**src/rtl/rd53_cmd_decoder.sv**
```systemverilog
// RD53A TTC command decoder: classifies aligned 16-bit frames, collects command payloads,
// and emits registered command, trigger and sync events plus a saturating protocol-error count.
//
// state   | meaning
// IDLE    | waiting for a header, trigger, sync or noop frame
// COLLECT | header seen, gathering payload frames (busy=1)
// DONE    | command complete, cmd_valid=1 for one cycle; frames handled as in IDLE
module rd53_cmd_decoder #(
    parameter int TIMEOUT = 64,
    parameter int ERR_W   = 8
) (
    input  logic             clk,
    input  logic             rst,
    input  logic [15:0]      data_in,
    input  logic             data_valid,
    output logic             cmd_valid,
    output logic [3:0]       cmd_type,
    output logic [19:0]      cmd_payload,
    output logic             trig_valid,
    output logic [3:0]       trig_pattern,
    output logic [4:0]       trig_tag,
    output logic             sync_pulse,
    output logic             busy,
    output logic [ERR_W-1:0] err_count
);
    localparam int TW = (TIMEOUT > 1) ? $clog2(TIMEOUT) : 1;
    localparam logic [15:0] SYNC_WORD = 16'h817E;
    localparam logic [15:0] NOOP_WORD = 16'h6969;

    localparam logic [7:0] DATA_ROM [32] = '{
        8'h6A, 8'h6C, 8'h71, 8'h72, 8'h74, 8'h8B, 8'h8D, 8'h8E,
        8'h93, 8'h95, 8'h96, 8'h99, 8'h9A, 8'h9C, 8'hA3, 8'hA5,
        8'hA6, 8'hA9, 8'hAA, 8'hAC, 8'hB1, 8'hB2, 8'hB4, 8'hC3,
        8'hC5, 8'hC6, 8'hC9, 8'hCA, 8'hCC, 8'hD1, 8'hD2, 8'hD4};
    localparam logic [7:0] TRIG_ROM [15] = '{
        8'h2B, 8'h2D, 8'h2E, 8'h33, 8'h35, 8'h36, 8'h39, 8'h3A,
        8'h3C, 8'h4B, 8'h4D, 8'h4E, 8'h53, 8'h55, 8'h56};

    typedef enum logic [1:0] {IDLE, COLLECT, DONE} state_t;

    // {valid, value}
    function automatic logic [5:0] data_lookup(input logic [7:0] s);
        data_lookup = '0;
        for (int i = 0; i < 32; i++)
            if (DATA_ROM[i] == s) data_lookup = {1'b1, 5'(i)};
    endfunction

    // {valid, pattern}; pattern is 1-based
    function automatic logic [4:0] trig_lookup(input logic [7:0] s);
        trig_lookup = '0;
        for (int i = 0; i < 15; i++)
            if (TRIG_ROM[i] == s) trig_lookup = {1'b1, 4'(i + 1)};
    endfunction

    // {valid, type[3:0], payload frames[1:0]}
    function automatic logic [6:0] hdr_lookup(input logic [15:0] w);
        case (w)
            16'h5A5A: hdr_lookup = {1'b1, 4'd0, 2'd0};
            16'h5959: hdr_lookup = {1'b1, 4'd1, 2'd0};
            16'h5C5C: hdr_lookup = {1'b1, 4'd2, 2'd1};
            16'h6363: hdr_lookup = {1'b1, 4'd3, 2'd2};
            16'h6666: hdr_lookup = {1'b1, 4'd4, 2'd2};
            16'h6565: hdr_lookup = {1'b1, 4'd5, 2'd1};
            default:  hdr_lookup = '0;
        endcase
    endfunction

    state_t        state, state_n;
    logic [1:0]    frames_left, frames_left_n;
    logic          first, first_n;
    logic [9:0]    acc, acc_n;
    logic [3:0]    pend_type, pend_type_n;
    logic [TW-1:0] tmr, tmr_n;
    logic [3:0]    cmd_type_n;
    logic [19:0]   cmd_payload_n;
    logic          trig_valid_n, sync_n;
    logic [3:0]    trig_pattern_n;
    logic [4:0]    trig_tag_n;
    logic [ERR_W-1:0] err_count_n;
    logic          err, reload;
    logic [5:0]    hi_sym, lo_sym;
    logic [4:0]    trg;
    logic [6:0]    hdr;

    assign hi_sym = data_lookup(data_in[15:8]);
    assign lo_sym = data_lookup(data_in[7:0]);
    assign trg    = trig_lookup(data_in[15:8]);
    assign hdr    = hdr_lookup(data_in);

    assign busy      = (state == COLLECT);
    assign cmd_valid = (state == DONE);

    always_comb begin
        state_n        = (state == DONE) ? IDLE : state;
        frames_left_n  = frames_left;
        first_n        = first;
        acc_n          = acc;
        pend_type_n    = pend_type;
        tmr_n          = tmr;
        cmd_type_n     = cmd_type;
        cmd_payload_n  = cmd_payload;
        trig_valid_n   = 1'b0;
        trig_pattern_n = trig_pattern;
        trig_tag_n     = trig_tag;
        sync_n         = 1'b0;
        err            = 1'b0;
        reload         = 1'b0;

        if (data_valid && data_in == SYNC_WORD) begin
            sync_n = 1'b1;
        end else if (data_valid && data_in != NOOP_WORD) begin
            if (trg[4]) begin
                if (lo_sym[5]) begin
                    trig_valid_n   = 1'b1;
                    trig_pattern_n = trg[3:0];
                    trig_tag_n     = lo_sym[4:0];
                end else begin
                    err = 1'b1;
                end
            end else if (hdr[6]) begin
                // a header inside a collection aborts it, then starts afresh
                err    = (state == COLLECT);
                reload = 1'b1;
                if (hdr[1:0] == 2'd0) begin
                    state_n       = DONE;
                    cmd_type_n    = hdr[5:2];
                    cmd_payload_n = '0;
                end else begin
                    state_n       = COLLECT;
                    frames_left_n = hdr[1:0];
                    pend_type_n   = hdr[5:2];
                    first_n       = 1'b1;
                    acc_n         = '0;
                end
            end else if (state == COLLECT && hi_sym[5] && lo_sym[5]) begin
                reload = 1'b1;
                if (frames_left == 2'd1) begin
                    state_n       = DONE;
                    cmd_type_n    = pend_type;
                    cmd_payload_n = first ? {hi_sym[4:0], lo_sym[4:0], 10'd0}
                                          : {acc, hi_sym[4:0], lo_sym[4:0]};
                end else begin
                    frames_left_n = frames_left - 2'd1;
                    first_n       = 1'b0;
                    acc_n         = {hi_sym[4:0], lo_sym[4:0]};
                end
            end else begin
                err     = 1'b1;
                state_n = IDLE;
            end
        end

        // only payload frames and headers restart the idle timer
        if (reload) begin
            tmr_n = TW'(TIMEOUT - 1);
        end else if (state == COLLECT && state_n == COLLECT) begin
            if (tmr == '0) begin
                err     = 1'b1;
                state_n = IDLE;
            end else begin
                tmr_n = tmr - 1'b1;
            end
        end

        err_count_n = (err && err_count != '1) ? err_count + 1'b1 : err_count;
    end

    always_ff @(posedge clk) begin
        if (rst) begin
            state        <= IDLE;
            frames_left  <= '0;
            first        <= 1'b0;
            acc          <= '0;
            pend_type    <= '0;
            tmr          <= '0;
            cmd_type     <= '0;
            cmd_payload  <= '0;
            trig_valid   <= 1'b0;
            trig_pattern <= '0;
            trig_tag     <= '0;
            sync_pulse   <= 1'b0;
            err_count    <= '0;
        end else begin
            state        <= state_n;
            frames_left  <= frames_left_n;
            first        <= first_n;
            acc          <= acc_n;
            pend_type    <= pend_type_n;
            tmr          <= tmr_n;
            cmd_type     <= cmd_type_n;
            cmd_payload  <= cmd_payload_n;
            trig_valid   <= trig_valid_n;
            trig_pattern <= trig_pattern_n;
            trig_tag     <= trig_tag_n;
            sync_pulse   <= sync_n;
            err_count    <= err_count_n;
        end
    end

endmodule
```
**config.mk**
```make
export PLATFORM = ihp-sg13g2
export DESIGN_NAME = rd53_cmd_decoder
export DESIGN_NICKNAME = d
export VERILOG_FILES = /design/src/rtl/rd53_cmd_decoder.sv
export SDC_FILE = /design/constraint.sdc
export NUM_CORES = 1
export LEC_CHECK = 0
export BUFFER_PORTS_ARGS = -buffer_cell sg13g2_buf_2
export CAP_MARGIN = 20
export CORE_ASPECT_RATIO = 0.6
export CORE_MARGIN = 24
export CORE_UTILIZATION = 35
export CTS_CLUSTER_DIAMETER = 200
export CTS_CLUSTER_SIZE = 8
export DETAILED_ROUTE_END_ITERATION = 8
export GPL_TIMING_DRIVEN = 0
export HOLD_SLACK_MARGIN = 0.08
export SYNTH_ARGS = -nofsm -noshare
export SYNTH_HDL_FRONTEND = slang
export SYNTH_SLANG_ARGS = --single-unit
```
**constraint.sdc**
```tcl
create_clock -name clk -period 2.3 [get_ports clk]
set_input_delay 0.46 -clock clk [delete_from_list [all_inputs] [get_ports clk]]
set_output_delay 0.46 -clock clk [all_outputs]
set_load 0.005 [all_outputs]
```
# Yosys cells after proc, flatten, opt, wreduce, memory -nomap -nowiden
# Index checks and enable logic that the tools add are counted.
# totals
reg_bits	68
inputBits	19
out_inout_bits	45
wordCells	264
# classes
addsub	3
n_eq_ne	96
muxes	131
bitwise	4
reduce_logical	17
# ops
op	count
equality test 8 bit (first input constant)	54
two-way mux 6 bit	67
equality test 7 x 8 -> 1 bit (first input constant)	16
two-way mux 20 bit	5
equality test 16 x 15 -> 1 bit (second input constant)	6
two-way mux 5 bit	15
equality test 6 x 8 -> 1 bit (first input constant)	9
one-hot mux 7 bit (6 select lines)	1
two-way mux 10 bit	4
two-way mux 2 bit	15
two-way mux 1 bit	20
equality test 16 bit (second input constant)	1
two-way mux 4 bit	4
!= test 16 x 15 -> 1 bit (second input constant)	1
AND reduction 6 bit	2
adder 8 x 1 -> 8 bit (second input constant)	1
!= test 8 bit (second input constant)	1
equality test 2 x 1 -> 1 bit (second input constant)	3
logical AND 1 bit	6
zero test 6 bit	1
!= test 2 bit (second input constant)	3
nonzero test 2 bit	3
subtractor 6 x 1 -> 6 bit (second input constant)	1
AND reduction 5 bit	1
other kinds (8)	11

# Depth between registers and ports, before layout
# logic_depth
word_depth	45
depth_mapped	13

# Least setup slack after synthesis
# Ideal clock, no wire load.
# synth_timing
path_kind	input-to-reg
from	input data_in[6]
to	register cmd_payload[12]
t_arrival_ns	1.906
required_time_ns	2.173
setup_slack_ns	0.267
stages	12
n_path_buf	3
path_cell_list	buf_4 > nand3b_1 > buf_2 > or4_1 > nand4_1 > or3_1 > nor4_2 > nor4_2 > a21oi_2 > buf_4 > or4_1 > o21ai_1
# synth_between
elab_chain_cells	36
# synth_lines
item	line	rtl
start, declared	14	input logic [15:0] data_in,
equality test 7 x 8 -> 1 bit	45	if (DATA_ROM[i] == s) data_lookup = {1'b1, 5'(i)};
two-way mux 6 bit (31 in a row)	45	
two-way mux 6 bit / two-way mux 20 bit (equally long branches)	45, 140	
logical AND 1 bit / two-way mux 20 bit (equally long branches)	135, 137	
nonzero test 2 bit (no line) / two-way mux 20 bit (equally long branches)	n/a	
AND reduction 6 bit (no line) / two-way mux 20 bit (equally long branches)	n/a	
end signal, assigned	191	cmd_payload <= cmd_payload_n;
end, declared	18	output logic [19:0] cmd_payload,
# Parallel ways exist; a longest one is shown, timed or not. The select of a mux whose other input is x is not followed.
# A chain may end at the register's enable or synchronous reset.

# Final worst setup path
# layout_timing
from	input data_in[4]
to	register cmd_payload[14]
# Same word-level chain as after synthesis.

==> flow_summary.rst <==
.. list-table::
   :header-rows: 1

   * - Metric
     - Value
   * - Launch instance of the worst min-delay path
     - cmd_payload[9]
   * - Number of library cell types mapped by synthesis
     - 38
   * - Vias in the first global route
     - roughly 6,100
   * - Most used cell, CP
     - buf_2
   * - Final antenna-violating net count
     - 0
   * - Nets
     - 980
   * - Tap cells
     - 0
   * - Slew at the pin with the worst max-slew slack
     - about 400 ps
   * - Data arrival time of the worst path
     - ~2400 ps
   * - Post-Synthesis Cells
     - ~740
   * - IO Port Bufs
     - between 50 and 60
   * - Initial antenna violation count
     - 0
   * - Synth Register Bits
     - 66
   * - DR vias/cell
     - approximately 6.1
   * - Initial DRC Count
     - 306
   * - Clk slew on worst S/H paths
     - approximately 30 ps
   * - Count of pins on the block boundary
     - 64
   * - Top cells by area, synth
     - dfrbpq_1 (32%), o21ai_1 (5.5%), nand2b_1 (4.9%)
   * - H-tree lvl count
     - 4
   * - Number of placement rows
     - 33
   * - Count of antenna diodes in the layout
     - 0
   * - Largest fanout on the critical path
     - 8
   * - Post-synthesis average cell area
     - 13.40 um^2
   * - Total Negative Setup Slacks
     - 0 ps
   * - Number of clock sinks
     - 66
   * - Maximum clock path buffer count
     - 2
   * - Width of the chip
     - 265.7 um
   * - Endpoint of the worst-slack reg-to-reg timing path
     - err_count[2]
   * - Post-Synthesis Cell Area
     - 0.009956 mm^2
   * - Final setup fails
     - 0
   * - Top Layer Used
     - Metal5
   * - Number of DRC violations after detailed routing
     - 0
   * - Area share of the leading cell type in the synthesized netlist
     - about a third
   * - Clock latency on the worst-skew pair
     - 300 ps
   * - Wl on Metal2
     - ~12,000 um
   * - Estimated wirelength of the detail-placed design
     - 22,100 um
   * - Share of the clock period used by the worst path after layout
     - 98.74%
   * - Data required time at the worst endpoint
     - approximately 2500 ps
   * - Fin. Hold Viols
     - 0
   * - Most frequently used flop master after synthesis
     - dfrbpq_1
   * - Effective utilization at floorplan
     - about 37%
   * - Max-fanout violation count
     - 1
   * - Class of the most critical setup path
     - in2reg
   * - Endpoint class of the critical path
     - flip-flop
   * - Clock buffer count from CTS
     - 17
   * - Run status
     - finished, violations left
   * - Cell class contributing the biggest share of worst-path delay
     - buffers and inverters
   * - Worst voltage drop across the vdd grid
     - approximately 3 mV
   * - Post-synthesis sequential area ratio
     - around a third
   * - Layout cell share with drive strength beyond 1
     - ~18%
   * - Final critical delay including setup and external delays
     - between 2000 and 2500 ps
   * - R2R Setup Slk
     - about 530 ps
   * - Cell with the largest stage delay on the worst path
     - or4_1
   * - Total via count after detailed routing
     - 5,917
   * - CP startpoint
     - data_in[4]
   * - Worst hold path class
     - reg2reg
   * - Final standard cell utilization of the core
     - a little under half
   * - Routed length on Metal4
     - roughly 800 um
   * - Finished Cell Area
     - roughly 0.013 mm^2
   * - R2R cell count
     - 9
   * - Ys Warns
     - 1
   * - Area growth, synth to finish
     - 26.63%
   * - Sum of routed wire length over all layers
     - 27,780 um
   * - Drt first pass iters
     - 4
   * - Largest stage delay on the critical path
     - roughly 250 ps
   * - Cell at the root of the clock tree
     - buf_8
   * - Number of cells after detailed placement
     - between 900 and 1,000
   * - Leakage power figure
     - approximately 970 nW
   * - Remaining global-route overflow
     - 0
   * - Core area
     - between 0.02 and 0.03 mm^2
   * - Cell area after placement
     - 0.01122 mm^2
   * - Number of non-filler instances in the completed layout
     - around 970
   * - Maximum clock skew at final layout
     - 12.13 ps
   * - List of cells traversed by the critical path
     - buf_2 -> buf_8 -> buf_2 -> nor2b_2 -> buf_2 -> nand2_1 -> a21o_1 -> nand4_1 -> nor4_2 -> buf_2 -> nor4_2 -> buf_1 -> a21oi_2 -> buf_4 -> buf_2 -> or4_1 -> o21ai_1
   * - Final-report max-slew violation count
     - 0
   * - Library cell with the largest summed area after synthesis
     - dfrbpq_1
   * - Crit start category
     - input port
   * - Die Ht
     - 178.6 um
   * - Overall fraction of global-route tracks in use
     - ~7.6%
   * - Max transition margin
     - around 84%
   * - Metal3 layer wire length in the routed design
     - ~14,000 um
   * - Worst reg2reg path startpoint
     - tmr[0]
   * - Maximum number of pins on one net before global-route repair
     - 17
   * - Routability congestion estimate from global placement
     - 0.5365
   * - Crit path buffers/inverters
     - 8
   * - Capture endpoint of the worst hold path
     - cmd_payload[9]
   * - Clock tree from TritonCTS
     - built
   * - Violated checks
     - max-fanout violations
   * - Wire per inst
     - about 29 um
   * - Die ar.
     - 0.04747 mm^2
   * - Power Total
     - about 3.4 mW
   * - Hold Path Depth
     - 2
   * - P per Cell Area
     - roughly 270 mW/mm^2
   * - Max-Cap Viols
     - 0
   * - Global-route wire length before repair
     - 40,900 um
   * - Fmax
     - 440.3 MHz
==> per-layer routing <==
layer,global-route usage [%],vias up
Metal1,-,3024
Metal2,14.68,2645
Metal3,14.98,207
Metal4,0.1206,41
Metal5,0.5552,-
==> worst reg2reg max path, delay by kind of cell (launching register included) <==
family	cells	stage delay, ps
and+or+nand+nor	5	850
AOI/OAI and AO/OA	3	460
muxes	1	150
DFF	1	200
==> cells in the mapped netlist, types with 2 or more instances <==
cell type	n
a221oi_1	5
nor4_2	4
nand2b_2	5
a21o_1	12
xnor2_1	8
or3_1	7
or2_1	15
inv_1	14
nand3b_1	13
a21oi_2	3
a22oi_1	25
nor4_1	21
and4_1	4
buf_1	28
and2_1	18
o21ai_1	60
nor2_1	63
mux2_1	16
buf_8	5
xor2_1	5
nand4_1	14
nand2b_1	54
buf_2	16
nor2b_1	52
or4_1	17
nand3_1	32
nand2_2	2
a21oi_1	44
buf_4	15
nor3_1	29
nand2_1	59
and3_1	3
nor2b_2	5
dfrbpq_1	66
==> per-stage QoR <==
| stage | setup WS, ps | hold WS [ps] |
|---|---|---|
| after floorplan | 267.5 | 271.1 |
| after global placement | -298.8 | 283.3 |
| after detailed placement | -766.8 | 288.6 |
| after CTS | 0.1090 | 297.4 |
| after global routing | -10.61 | 310.7 |
| final | 29.03 | 294.2 |
==> registers in the layout, indices dropped and copies added (netlist names) <==
signal,cells
acc,10
trig_tag,5
trig_valid,1
cmd_type,3
frames_left,2
tmr,6
first,1
state,2
err_count,8
sync_pulse,1
pend_type,3
cmd_payload,20
trig_pattern,4
==> area by class of cell <==
cell class	count	area [um^2]
multi-input cells	596	6029
plain buffers	64	733.0
inverters	14	85.28
fillers	1676	14520
tie cells	67	486.3
clock buffers	17	749.3
clock inverters	14	76.20
repair buffers	135	1214
flip-flops and latches	66	3233
==> power breakdown <==
group          internal, mW  switching [mW]
clock network          1.06           0.446
registers              1.56         0.00406
logic                 0.135           0.208
total                  2.75           0.658
==> cell usage in the layout, fill, tap and decap left out, types with 3 or more instances in the layout <==
cell / instances
or2_1: 15
tiehi: 66
a22oi_1: 25
a21oi_2: 4
nor2b_1: 44
buf_8: 10
or3_1: 7
xnor2_1: 8
and4_1: 4
buf_16: 17
nand3_1: 32
and3_1: 3
nand2b_2: 6
nor2_1: 62
buf_1: 86
nor2b_2: 13
nor4_2: 11
a21oi_1: 43
nor4_1: 14
nand3b_1: 13
mux2_1: 16
a221oi_1: 5
nor3_1: 28
o21ai_1: 60
and2_1: 18
buf_4: 24
a21o_1: 12
inv_1: 25
dfrbpq_1: 66
nand2b_1: 53
nand2_1: 59
buf_2: 79
nand4_1: 14
xor2_1: 5
or4_1: 17
==> cell families (layout without fill, tap and decap cells) <==
| logic type | after synthesis | after routing | share of synthesized area, % |
|---|---|---|---|
| AND/OR/NAND/NOR | 418 | 418 | 39.57 |
| AO/OA/AOI/OAI | 149 | 149 | 14.90 |
| multiplexers | 16 | 16 | 2.916 |
| buffers and inverters | 79 | 244 | 8.093 |
| other | 2 | 67 | 0.1458 |
| XOR/XNOR | 13 | 13 | 1.896 |
| flip-flops | 66 | 66 | 32.48 |
==> repair_timing <==
action	CTS	global route
setup buffers	11	28
hold buffers	0	0
hold endpoints to repair	0	0
endpoints found under the setup margin	56	49
resized for setup	19	39
pin swaps	5	13
==> how the worst max path moves through the flow <==
stage	to	cells after the start	slack, ps
floorplan	cmd_payload[12]	12	270
global placement	cmd_payload[5]	13	-300
detailed placement	cmd_payload[9]	17	-770
CTS	cmd_payload[7]	18	0.1
global route	err_count[2]	14	-10
finish	cmd_payload[14]	17	30
No activity file was read; power rests on OpenSTA's default activity.
